## config.mk

```make
export PLATFORM = asap7
export DESIGN_NAME = local_net_interface
export DESIGN_NICKNAME = d
export VERILOG_FILES = /design/src/rtl/local_net_interface.sv
export SDC_FILE = /design/constraint.sdc
export NUM_CORES = 1
export LEC_CHECK = 0
export ABC_AREA = 0
export BUFFER_PORTS_ARGS = -buffer_cell BUFx2_ASAP7_75t_R
export CAP_MARGIN = 0
export CORE_UTILIZATION = 50
export CORNER = TC
export DETAILED_ROUTE_END_ITERATION = 6
export PLACE_DENSITY = 0.74
export SLEW_MARGIN = 20
export SYNTH_ARGS = -nofsm -noshare
export SYNTH_HDL_FRONTEND = slang
export SYNTH_SLANG_ARGS = --single-unit
```

## constraint.sdc

```tcl
# times in ps, capacitances in fF
create_clock -name clk -period 230 [get_ports clk]
set_input_delay 11.5 -clock clk [delete_from_list [all_inputs] [get_ports clk]]
set_output_delay 11.5 -clock clk [all_outputs]
set_load 10 [all_outputs]
```

## src/rtl/local_net_interface.sv

```systemverilog
// Router local-port NI: packetizes core messages into flits; headers/bodies are registered (1 cycle), injection stalls on local_full_i.
// Ejection is registered (1 cycle) with no backpressure; NI_RX_CHECK_EN adds sticky rx protocol-error detection.
module local_net_interface #(
    parameter logic [3:0] ROUTER_ID = 4'd1
) (
    input  logic        clk,
    input  logic        rst,
    input  logic        msg_valid_i,
    input  logic [3:0]  msg_dest_i,
    input  logic [2:0]  msg_len_i,
    output logic        msg_ready_o,
    input  logic        word_valid_i,
    input  logic [14:0] word_i,
    output logic        word_ready_o,
    input  logic        local_full_i,
    output logic [16:0] flit_o,
    input  logic [16:0] flit_i,
    output logic        rx_valid_o,
    output logic [14:0] rx_word_o,
    output logic [3:0]  rx_src_o,
    output logic        rx_last_o,
    output logic        rx_err_o
);

    typedef enum logic [1:0] {S_IDLE, S_HEAD, S_BODY} state_t;

    state_t      state_q, state_d;
    logic [3:0]  dest_q, dest_d;
    logic [2:0]  len_q, len_d;
    logic [2:0]  rem_q, rem_d;
    logic [16:0] flit_q, flit_d;

    always_comb begin
        state_d      = state_q;
        dest_d       = dest_q;
        len_d        = len_q;
        rem_d        = rem_q;
        flit_d       = '0;
        msg_ready_o  = 1'b0;
        word_ready_o = 1'b0;
        case (state_q)
            S_IDLE: begin
                msg_ready_o = 1'b1;
                if (msg_valid_i) begin
                    dest_d  = msg_dest_i;
                    len_d   = (msg_len_i == 3'd0) ? 3'd1 : msg_len_i;
                    state_d = S_HEAD;
                end
            end
            S_HEAD: begin
                if (!local_full_i) begin
                    flit_d  = {2'b11, dest_q, ROUTER_ID, len_q, 4'h0};
                    rem_d   = len_q;
                    state_d = S_BODY;
                end
            end
            S_BODY: begin
                // An underrun or a full router leaves flit_d at zero: a bubble.
                if (!local_full_i && word_valid_i) begin
                    word_ready_o = 1'b1;
                    flit_d       = {2'b10, word_i};
                    rem_d        = rem_q - 3'd1;
                    if (rem_q == 3'd1) begin
                        state_d = S_IDLE;
                    end
                end
            end
            default: state_d = S_IDLE;
        endcase
    end

    always_ff @(posedge clk or posedge rst) begin
        if (rst) begin
            state_q <= S_IDLE;
            dest_q  <= '0;
            len_q   <= '0;
            rem_q   <= '0;
            flit_q  <= '0;
        end else begin
            state_q <= state_d;
            dest_q  <= dest_d;
            len_q   <= len_d;
            rem_q   <= rem_d;
            flit_q  <= flit_d;
        end
    end

    assign flit_o = flit_q;

    logic [3:0]  src_lat_q, src_lat_d;
    logic [2:0]  cnt_q, cnt_d;
    logic [2:0]  idx_q, idx_d;
    logic [2:0]  idx_nxt;
    logic        body_ok;
    logic        rx_valid_q, rx_valid_d;
    logic [14:0] rx_word_q, rx_word_d;
    logic [3:0]  rx_src_q, rx_src_d;
    logic        rx_last_q, rx_last_d;

`ifdef NI_RX_CHECK_EN
    logic open_q, open_d;
    logic err_q, err_d;
    assign body_ok  = open_q;
    assign rx_err_o = err_q;
`else
    assign body_ok  = 1'b1;
    assign rx_err_o = 1'b0;
`endif

    assign idx_nxt = idx_q + 3'd1;

    always_comb begin
        src_lat_d  = src_lat_q;
        cnt_d      = cnt_q;
        idx_d      = idx_q;
        rx_valid_d = 1'b0;
        rx_word_d  = rx_word_q;
        rx_src_d   = rx_src_q;
        rx_last_d  = 1'b0;
`ifdef NI_RX_CHECK_EN
        open_d     = open_q;
        err_d      = err_q;
`endif
        if (flit_i[16]) begin
            if (flit_i[15]) begin
`ifdef NI_RX_CHECK_EN
                if (open_q) err_d = 1'b1;
                open_d = 1'b1;
`endif
                src_lat_d = flit_i[10:7];
                cnt_d     = flit_i[6:4];
                idx_d     = '0;
            end else if (body_ok) begin
                rx_valid_d = 1'b1;
                rx_word_d  = flit_i[14:0];
                rx_src_d   = src_lat_q;
                rx_last_d  = (idx_nxt == cnt_q);
                idx_d      = idx_nxt;
`ifdef NI_RX_CHECK_EN
                if (idx_nxt == cnt_q) open_d = 1'b0;
            end else begin
                err_d = 1'b1;
`endif
            end
        end
    end

    always_ff @(posedge clk or posedge rst) begin
        if (rst) begin
            src_lat_q  <= '0;
            cnt_q      <= '0;
            idx_q      <= '0;
            rx_valid_q <= 1'b0;
            rx_word_q  <= '0;
            rx_src_q   <= '0;
            rx_last_q  <= 1'b0;
`ifdef NI_RX_CHECK_EN
            open_q     <= 1'b0;
            err_q      <= 1'b0;
`endif
        end else begin
            src_lat_q  <= src_lat_d;
            cnt_q      <= cnt_d;
            idx_q      <= idx_d;
            rx_valid_q <= rx_valid_d;
            rx_word_q  <= rx_word_d;
            rx_src_q   <= rx_src_d;
            rx_last_q  <= rx_last_d;
`ifdef NI_RX_CHECK_EN
            open_q     <= open_d;
            err_q      <= err_d;
`endif
        end
    end

    assign rx_valid_o = rx_valid_q;
    assign rx_word_o  = rx_word_q;
    assign rx_src_o   = rx_src_q;
    assign rx_last_o  = rx_last_q;

endmodule

```

* After elaboration in Yosys (flattened, before gate mapping)
Cells that the tools add are included.
Word-level totals: bits in registers 60, output and inout bits 41
Cells by class: add/sub/neg operators 2, equality and inequality tests 8, mux-type cells 20, bitwise logic cells 1, reduce and logical (&&, ||, !) cells 10
Operators by type and width (count):
- $mux W17 | 2
- $pmux W17 S2 | 1
- $mux W3 | 4
- $mux W2 | 4
- $ne A2 B2 Y1 const B | 4
- $mux W1 | 7
- $pmux W2 S3 | 1
- $pmux W3 S2 | 1
- $reduce_and A2 Y1 | 3
- $reduce_and A4 Y1 | 1
- $add A3 B1 Y3 const B | 1
- $eq A3 B1 Y1 const B | 1
- $eq A3 B3 Y1 | 1
- $logic_not A3 Y1 | 1
- $reduce_and A3 Y1 | 1
- $sub A3 B1 Y3 const B | 1
- $eq A2 B1 Y1 const B | 1
- $eq A2 B2 Y1 const B | 1
- $logic_not A2 Y1 | 1
- $reduce_bool A2 Y1 | 1
- $logic_and A1 B1 Y1 | 1
- $logic_not A1 Y1 | 1
- $not A1 Y1 | 1

* Depth between registers and ports, before layout
Gate-level depths: netlist (run 1).
word-level depth 4, depth in mapped cells 6, depth with buffers taken out 4

* Worst setup path after synthesis (run 1)
OpenSTA, ideal clock, no wires.
path type flip-flop to flip-flop, start point reg state_q[1], end point reg flit_q[13] (netlist: flit_o[13]), setup time 18.8 ps, arrival 202.1 ps, required time 211.2 ps, setup slack 9.1 ps, stages on the path, launching flop included 6, clock period less this slack 220.9 ps, cells stage by stage DFFASRHQNx1 INVx2 AND4x1 BUFx6f BUFx6f AO22x2
Between the ends: longest elaborated chain between the ends 2, elaborated cells on any way between the ends 3, classes of those cells eq/ne (2); mux (1)
Ends and longest elaborated chain:
- start: declaration | RTL line 27 | state_t state_q, state_d;
- start signal: assignment | RTL line 80 | state_q <= state_d;
- $eq A2 B2 Y1 or $eq A2 B1 Y1 (tied branches) | RTL line 41 | case (state_q)
- $pmux W17 S2 * | RTL line 41
- via flit_d[13] | RTL line 31 | logic [16:0] flit_q, flit_d;
- end signal: assignment | RTL line 84 | flit_q <= flit_d;
- end: declaration | RTL line 31
Mark *: on every way through the listed nets, which the timed path passes. The rest lies on a longest branch. A chain may end at the register's enable or synchronous reset.

* Worst setup path after layout (run 1)
start point reg state_q[1], end point out word_ready_o
Between the ends: longest elaborated chain between the ends 2
Ends and longest elaborated chain:
- $eq A2 B2 Y1 | RTL line 41
- $mux W1 | RTL line 41
- end: declaration | RTL line 14 | output logic word_ready_o,
Every way passes these cells.

==> results of run 1 <==
## final cells by class
type                    instances  area, µm²
flip-flops and latches         60       22.7
fillers                       349       16.9
tie cells                      61       2.67
well taps                      64       1.87
clock inverters                 1     0.0875
inverters                      59       2.64
multi-input cells             122       12.7
clock buffers                  15       1.72
repair buffers                201       15.2
## cells in the final DEF (no fill, tap or decap), types with 2 or more instances in the layout
cell type    count
AND2x2          11
AND2x4           2
AND3x1           2
AND4x1           4
AO21x1          13
AO22x1           6
AO22x2           3
AOI21x1          2
AOI22x1          2
BUFx10           4
BUFx2          195
BUFx3           12
BUFx6f           2
DFFASRHQNx1     60
INVx1           56
INVx2            2
NAND2x1         13
OA21x2          33
OAI22x1          3
OR2x2            2
OR3x1           15
TIEHIx1         60
XNOR2x2          2
## per-stage QoR
step           TNS, ps  hold slack (ps)  cell area, µm²  total power (W)
3_5_place_dp         0             30.9            49.4         0.000836
5_1_grt          -16.2            0.489            59.6          0.00120
4_1_cts          -6.97           0.0605            58.6          0.00114
6_report         -3.94             2.03            59.6          0.00117
2_1_floorplan        0             17.9            42.0         0.000765
3_3_place_gp         0             30.5            49.4         0.000831
## metal layers
metal / global-route usage / wire [µm] / vias up
M1: - / - / 1263
M2: 0.178 / 284 / 1794
M3: 0.195 / 454 / 222
M4: 0.0361 / 79 / 63
M5: 0.0406 / 57 / 2
M6: 0 / 0 / 0
M7: 0 / 0 / -
## cells by family after synthesis
group | share of synthesized area
xor+xnor | 0.0122
simple gates | 0.132
compound gates | 0.176
other cells | 0.00222
buf+inv | 0.101
flops | 0.576
## what timing repair did
| action | 4_1_cts | 5_1_grt |
|---|---|---|
| hold endpoints to repair | 66 | 10 |
| setup buffers | 4 | 2 |
| endpoints found under the setup margin | 2 | 3 |
| resized for setup | 5 | 4 |
| hold buffers | 95 | 9 |
## where the power goes
group	internal [W]	switching [W]	leakage (nW)
sequential	0.000350	0.0000336	10.4
combinational	0.000235	0.000308	30.8
clock	0.000132	0.000113	2.25
## tightest hold or removal path, stage by stage
cell    delay [ps]
BUFx2           15
BUFx2           17
BUFx2           18
INVx2            8
BUFx6f          30
## flip-flops by register name, indices dropped and copies added, names as in the netlist
signal and count:
len_q 3, rx_src_o 4, rx_last_o 1, flit_o 17, src_lat_q 4, state_q 2, rx_word_o 15, rem_q 3
dest_q 4, cnt_q 3, rx_valid_o 1, idx_q 3
## path summary, 6_finish.rpt
check / endpoint / slack [ps]
max: word_ready_o / -4
min: flit_o[10] / 2
max reg2reg: flit_o[4] / 6
min reg2reg: rem_q[1] / 60
max in group asynchronous: rx_last_o / 188
min in group clk: rx_word_o[0] / 5
==> run summary, run 1 <==
Final HPWL DP -> 544 µm
CP required -> 219 ps
FF-to-FF Start -> state_q[1]
max cap viols -> 0
Final Slew Violations -> 0
Via density -> 5.74
Fin. Hold Viols -> 0
slowest stage delay, CP -> 70 ps
depth of the worst register-to-register path -> 6
Port Buffer Count -> 83
first-pass detailed-route iteration total -> 2
ANT nets after route -> 0
area leader, netlist -> DFFASRHQNx1
critical setup path kind -> reg2out
sequential area share after synthesis -> 0.576
largest net degree at the start of global routing -> 45
CTS max path bufs -> 2
setup ws final -> -3.94 ps
clk sink count -> 60
fin util -> 0.779
CP Launch Point -> state_q[1]
Buf/Inv on CP -> 3
CP delay by family, top -> flip-flops
diodes inserted -> 0
Synth top area share -> 0.576
final worst-path cycle share -> 1.02
Clock Latency Late Sink -> 62 ps
CP Capture Type -> output pin
minimum clock period -> 234 ps
RSZ-0062 raised after global routing -> true
Post-Syn Area -> 39.5 µm²
Die W -> 10.9 µm
failing checks -> negative setup slack
Slew @ Worst Pin -> 124 ps
Seq cells post-synth -> 60
Fmax -> 4270 MHz
clock skew -> 6.16 ps
Max stage delay cell, worst path -> DFFASRHQNx1
Leakage -> 43.5 nW
top post-synthesis cells by area -> DFFASRHQNx1 (58%), OA21x2 (8.5%), INVx1 (6.3%), OR3x1 (3.3%), NAND2x1 (3.1%)
total congestion overflow -> 0
core area -> 76.5 µm²
Post-Place Cells -> 457
full die area -> 118 µm²
Final #Nets -> 558
initial DRC count -> 58
Hold Path Class -> in2async
DR WL/cell -> 1.50 µm
DIE HEIGHT -> 10.9 µm
share of cells above drive strength 1 -> 0.534
Startpoint Class -> flop
vias in the first global route -> 3161
Slew HR -> 0.611
outcome -> finished with violations
first-pass GRT wire length -> 1420 µm
fraction of registers with async set/reset -> 1.00
H-tree levels -> 3
most instantiated cells after synthesis -> DFFASRHQNx1 (60), INVx1 (57), OA21x2 (33)
CTS tree -> done
pre-CTS WS -> 19.4 ps
Starting Density -> 0.516
WP data arrival -> 222 ps
cells along the critical path -> INVx2 -> AND4x1 -> BUFx3 -> BUFx6f
ys flop type -> DFFASRHQNx1
Layout area overhead -> 51.1%
pwr dens -> 19700 nW/µm²
gr usage total -> 0.0919
CTS Buf Count -> 9
fin cells -> 583
CTS clk-pin slew, worst paths -> 35 ps
I/O pin count -> 85
peak supply drop -> 0.00601 V
Crit. path cell count -> 4
row cnt -> 32
Synth warnings -> 1
post-synth cell types -> 32
vias -> 3344
Post-Syn Area per Cell -> 0.154 µm²
Syn Inst Count -> 257
RePlAce Congestion -> 0.532
root buf cell -> BUFx2
final wirelength -> 875 µm
crit-path max FO -> 2
endpoints failing setup -> 1
most common cell in the netlist -> DFFASRHQNx1
# DRC -> 0
Note: power is estimated with default switching activity, not from simulation.
==> run 2, diff against run 1 <==
==> constraint.sdc (replaced) <==
# times in ps, capacitances in fF
create_clock -name clk -period 230 [get_ports clk]
set_input_delay 23 -clock clk [delete_from_list [all_inputs] [get_ports clk]]
set_output_delay 23 -clock clk [all_outputs]
set_load 10 [all_outputs]
==> run summary, run 2 (synthesis gave the netlist of run 1 again) <==
Final HPWL DP -> 541 µm (was 544 µm)
gr usage total -> 0.0871 (was 0.0919)
Starting Density -> 0.516 (unchanged)
core area -> 76.5 µm² (unchanged)
Hold Path Class -> in2reg (was in2async)
crit-path max FO -> 2 (unchanged)
M3 Routed Length -> 427 µm (was 454 µm)
max reg flops -> 17 (unchanged)
CP Capture Type -> output pin (unchanged)
initial DRC count -> 90 (was 58)
DIE HEIGHT -> 10.9 µm (unchanged)
row cnt -> 32 (unchanged)
Leakage -> 40.7 nW (was 43.5 nW)
Reg2Reg Capture Point -> rem_q[2] (was flit_o[4])
ANT nets after route -> 0 (unchanged)
Layout area overhead -> 45.3% (was 51.1%)
outcome -> complete, no violations (was finished with violations)
Fmax -> 4370 MHz (was 4270 MHz)
CTS tree -> done (unchanged)
minimum clock period -> 229 ps (was 234 ps)
total congestion overflow -> 0 (unchanged)
CP Launch Point -> state_q[1] (unchanged)
# DRC -> 0 (unchanged)
clk sink count -> 60 (unchanged)
RSZ-0062 raised after global routing -> true (unchanged)
cells along the critical path -> INVx2 -> AND4x2 -> BUFx6f (was INVx2 -> AND4x1 -> BUFx3 -> BUFx6f)
final worst-path cycle share -> 0.994 (was 1.02)
FF-to-FF Start -> state_q[0] (was state_q[1])
leading cell type in the layout, fill and taps excluded -> BUFx2 (unchanged)
share of cells above drive strength 1 -> 0.503 (was 0.534)
depth of the worst register-to-register path -> 6 (unchanged)
Clock power frac -> 0.199 (was 0.209)
Final #Nets -> 527 (was 558)
I/O pin count -> 85 (unchanged)
Slew HR -> 0.728 (was 0.611)
Post-DP Area -> 49.7 µm² (was 49.4 µm²)
Slew @ Worst Pin -> 87.0 ps (was 124 ps)
CTS clk-pin slew, worst paths -> 30 ps (was 35 ps)
first-pass detailed-route iteration total -> 2 (unchanged)
vias -> 3123 (was 3344)
vias in the first global route -> 3063 (was 3161)
setup ws final -> 1.32 ps (was -3.94 ps)
switching portion of total power -> 0.387 (was 0.388)
first-pass GRT wire length -> 1340 µm (was 1420 µm)
critical setup path kind -> reg2out (unchanged)
max cap viols -> 0 (unchanged)
final std cell area, no fill -> 57.3 µm² (was 59.6 µm²)
Overall Power -> 0.00112 W (was 0.00117 W)
most frequent cells in the layout -> BUFx2 (162), DFFASRHQNx1 (60), TIEHIx1 (60) (was BUFx2 (195), DFFASRHQNx1 (60), TIEHIx1 (60))
CP required -> 207 ps (was 219 ps)
Die W -> 10.9 µm (unchanged)
pre-CTS WS -> 16.3 ps (was 19.4 ps)
peak supply drop -> 0.00441 V (was 0.00601 V)
diodes inserted -> 0 (unchanged)
combinational share of power -> 0.458 (was 0.464)
slowest stage delay, CP -> 68 ps (was 70 ps)
NetSw -> 0.000432 W (was 0.000455 W)
root buf cell -> BUFx2 (unchanged)
DR WL/cell -> 1.47 µm (was 1.50 µm)
Clock Latency Late Sink -> 61 ps (was 62 ps)
R2R Setup Slk -> 5 ps (was 6 ps)
H-tree levels -> 3 (unchanged)
sequential group share of total power -> 0.343 (was 0.327)
largest net degree at the start of global routing -> 42 (was 45)
Port Buffer Count -> 83 (unchanged)
CTS max path bufs -> 2 (unchanged)
WP data arrival -> 206 ps (was 222 ps)
CTS Buf Count -> 9 (unchanged)
Int Pwr -> 0.000685 W (was 0.000718 W)
Final Slew Violations -> 0 (unchanged)
Worst Setup EP -> word_ready_o (unchanged)
DRT M2 WL -> 261 µm (was 284 µm)
final wirelength -> 809 µm (was 875 µm)
Startpoint Class -> flop (unchanged)
full die area -> 118 µm² (unchanged)
fin util -> 0.749 (was 0.779)
pwr dens -> 19500 nW/µm² (was 19700 nW/µm²)
Fin. Hold Viols -> 0 (unchanged)
endpoints failing setup -> 0 (was 1)
M4 routed WL -> 63 µm (was 79 µm)
RePlAce Congestion -> 0.544 (was 0.532)
Via density -> 5.67 (was 5.74)
clock skew -> 4.93 ps (was 6.16 ps)
Max stage delay cell, worst path -> DFFASRHQNx1 (unchanged)
## run 2: stage by stage
stage / cells / hold slack [ps] / TNS [ps]
5_1_grt: 551 / 2.86 / -11.1
4_1_cts: 547 / 0.394 / -0.968
3_5_place_dp: 460 / 45.5 / 0
6_report: 551 / 7.52 / 0
3_3_place_gp: 460 / 45.4 / 0
2_1_floorplan: 316 / 29.4 / 0
## run 2: worst min path at each step
stage | start | end | slack, ps | cells past startpoint
detailed placement | rst | rx_word_o[9] | 45 | 2
finish | msg_valid_i | dest_q[1] | 8 | 3
floorplan | word_i[13] | flit_o[13] | 29 | 1
CTS | flit_i[7] | src_lat_q[0] | 0.4 | 3
global route | msg_valid_i | dest_q[2] | 3 | 3
global placement | rst | rx_word_o[13] | 45 | 2
## run 2: final cells by class
| type | count | area (µm²) |
|---|---|---|
| tie cells | 61 | 2.67 |
| repair buffers | 170 | 13.1 |
| fillers | 383 | 19.2 |
| inverters | 59 | 2.64 |
| well taps | 64 | 1.87 |
| flip-flops and latches | 60 | 22.7 |
| multi-input cells | 122 | 12.7 |
| clock buffers | 15 | 1.63 |
## run 2: what timing repair did
item / in CTS / in global routing
endpoints found under the hold margin: 60 / 4
hold buffers: 67 / 4
setup endpoints to repair: 2 / 3
pin swaps: 0 / 1
resized for setup: 8 / 1
setup buffers: 5 / 0
## run 2: power by group through the flow
stage	logic, W	registers (W)	clock network (W)
after floorplan	0.000376	0.000389	0
after global placement	0.000446	0.000390	0
after detailed placement	0.000448	0.000391	0
after CTS	0.000506	0.000383	0.000224
after global routing	0.000529	0.000386	0.000233
final	0.000511	0.000383	0.000223
## run 2: routing by layer
metal	share of wire	vias up	track usage
M1	-	1200	-
M2	0.32	1664	0.160
M3	0.53	199	0.189
M4	0.078	60	0.0274
M5	0.070	0	0.0500
M6	0	0	0
M7	0	-	0
## run 2: worst max-delay path: cells and delay by family (launching register included)
kind                   cells  cell delay (ps)
DFF                        1               68
and+or+nand+nor            1               38
buffers and inverters      2               39
==> run 3, diff against run 2 <==
==> constraint.sdc (replaced) <==
# times in ps, capacitances in fF
create_clock -name clk -period 264 [get_ports clk]
set_input_delay 26.4 -clock clk [delete_from_list [all_inputs] [get_ports clk]]
set_output_delay 26.4 -clock clk [all_outputs]
set_load 10 [all_outputs]
==> run summary, run 3 (synthesis gave the netlist of run 1 again) <==
first-pass detailed-route iteration total -> 4 (was 2)
area of the multi-input gates -> 12.6 µm² (was 12.7 µm²)
ANT nets after route -> 0 (unchanged)
largest net degree at the start of global routing -> 41 (was 42)
Clock Latency Late Sink -> 61 ps (about the same)
Starting Density -> 0.516 (unchanged)
most frequent cells in the layout -> BUFx2 (156), DFFASRHQNx1 (60), TIEHIx1 (60) (was BUFx2 (162), DFFASRHQNx1 (60), TIEHIx1 (60))
clock skew -> 5.87 ps (was 4.93 ps)
Fin. Hold Viols -> 0 (unchanged)
initial DRC count -> 58 (was 90)
crit-path max FO -> 4 (was 2)
CTS clk-pin slew, worst paths -> 27 ps (was 30 ps)
Reg area -> 22.7 µm² (unchanged)
CP Capture Type -> output pin (unchanged)
max reg flops -> 17 (unchanged)
share of cells above drive strength 1 -> 0.487 (was 0.503)
cells along the critical path -> INVx2 -> AND4x1 -> BUFx3 -> BUFx6f (was INVx2 -> AND4x2 -> BUFx6f)
full die area -> 118 µm² (unchanged)
CP required -> 238 ps (was 207 ps)
Leakage -> 38.7 nW (was 40.7 nW)
Die W -> 10.9 µm (unchanged)
switching portion of total power -> 0.393 (was 0.387)
Slew @ Worst Pin -> 127 ps (was 87.0 ps)
Worst Hold Path Cells -> 3 (unchanged)
setup ws final -> 11.0 ps (was 1.32 ps)
slowest stage delay, CP -> 69 ps (was 68 ps)
first-pass GRT wire length -> 1250 µm (was 1340 µm)
Max stage delay cell, worst path -> DFFASRHQNx1 (unchanged)
gr usage total -> 0.0809 (was 0.0871)
vias -> 3014 (was 3123)
CTS max path bufs -> 2 (unchanged)
H-tree levels -> 3 (unchanged)
clk sink count -> 60 (unchanged)
combinational share of power -> 0.436 (was 0.458)
final worst-path cycle share -> 0.958
vias in the first global route -> 2911 (was 3063)
root buf cell -> BUFx2 (unchanged)
NetSw -> 0.000366 W (was 0.000432 W)
endpoints failing setup -> 0 (unchanged)
total congestion overflow -> 0 (unchanged)
Layout area overhead -> 41.5% (was 45.3%)
leading cell type in the layout, fill and taps excluded -> BUFx2 (unchanged)
core area -> 76.5 µm² (unchanged)
outcome -> complete, no violations (unchanged)
Final #Nets -> 514 (was 527)
Via density -> 5.60 (was 5.67)
I/O pin count -> 85 (unchanged)
pwr dens -> 16700 nW/µm² (was 19500 nW/µm²)
Int Pwr -> 0.000565 W (was 0.000685 W)
max cap viols -> 0 (unchanged)
DIE HEIGHT -> 10.9 µm (unchanged)
setup_tns -> 0 ps (unchanged)
WP data arrival -> 227 ps (was 206 ps)
DR WL/cell -> 1.43 µm (was 1.47 µm)
Hold Path Class -> in2reg (unchanged)
final wirelength -> 772 µm (was 809 µm)
Final Slew Violations -> 0 (unchanged)
Port Buffer Count -> 83 (unchanged)
Slew HR -> 0.604 (was 0.728)
row cnt -> 32 (unchanged)
critical setup path kind -> reg2out (unchanged)
Final HPWL DP -> 531 µm (was 541 µm)
Fmax -> 3950 MHz
depth of the worst register-to-register path -> 5 (was 6)
# DRC -> 0 (unchanged)
Fillers -> 376 (was 383)
pre-CTS WS -> 35.0 ps (was 16.3 ps)
Startpoint Class -> flop (unchanged)
RSZ-0062 raised after global routing -> false (was true)
CTS tree -> done (unchanged)
diodes inserted -> 0 (unchanged)
minimum clock period -> 253 ps
RePlAce Congestion -> 0.541 (was 0.544)
sequential group share of total power -> 0.362 (was 0.343)
Clock power frac -> 0.201 (was 0.199)
peak supply drop -> 0.00418 V (was 0.00441 V)
CTS Buf Count -> 9 (unchanged)
-- run 3: cell count changes in the layout (fill, tap and decap cells not counted), sizes merged --
cell / delta
BUF: -13
-- run 3: worst paths after layout --
path | startpoint | end | slack, ps
worst max-delay path | state_q[1] | word_ready_o | 11
worst min-delay path | flit_i[8] | src_lat_q[1] | 6
worst max register to register | state_q[0] | rem_q[2] | 47
worst min register to register | len_q[0] | len_q[0] | 58
max in group asynchronous | rst | cnt_q[1] | 161
min in group asynchronous | rst | rx_word_o[9] | 13
-- run 3: timing repair --
action | 4_1_cts | 5_1_grt
resized for setup | 2 | 2
setup endpoints to repair | 2 | 2
endpoints found under the hold margin | 49 | 14
setup buffers | 3 | 2
hold buffers | 50 | 14
pin swaps | 0 | 0
-- run 3: power groups by stage --
stage,sequential [W],combinational [W],clock [W]
3_5_place_dp,0.000347,0.000375,0
2_1_floorplan,0.000339,0.000328,0
6_report,0.000337,0.000406,0.000188
5_1_grt,0.000341,0.000421,0.000197
3_3_place_gp,0.000346,0.000372,0
4_1_cts,0.000338,0.000399,0.000189
-- run 3: worst max-delay path, delay by kind of cell (launching register included) --
kind	cells	cell delay, ps
buffers and inverters	3	61
flip-flops	1	69
AND/OR/NAND/NOR	1	35
-- run 3: final cells by class --
type | instances | area share
Clock buffer | 15 | 0.0279
Inverter | 59 | 0.0473
Multi-Input combinational cell | 122 | 0.226
Sequential cell | 60 | 0.407
Tap cell | 64 | 0.0334
Tie cell | 61 | 0.0478
Timing Repair Buffer | 157 | 0.210
-- run 3: through the flow --
stage	total power [W]	instance area (µm²)	cells	utilization	hold WS, ps
6_report	0.000931	55.8	538	0.730	5.75
5_1_grt	0.000959	55.8	538	0.730	0.114
4_1_cts	0.000926	54.6	522	0.714	0.0111
3_5_place_dp	0.000722	49.1	454	0.642	49.6
3_3_place_gp	0.000718	49.1	454	0.642	49.7
2_1_floorplan	0.000666	42.0	316	-	32.8
-- run 3: routing by layer --
layer	GRT usage	vias to the layer above	wire length, µm
M3	0.174	169	412
M4	0.0314	64	65
M6	0	0	0
M5	0.0427	0	49
M2	0.148	1607	245
M1	-	1174	-
M7	0	-	0
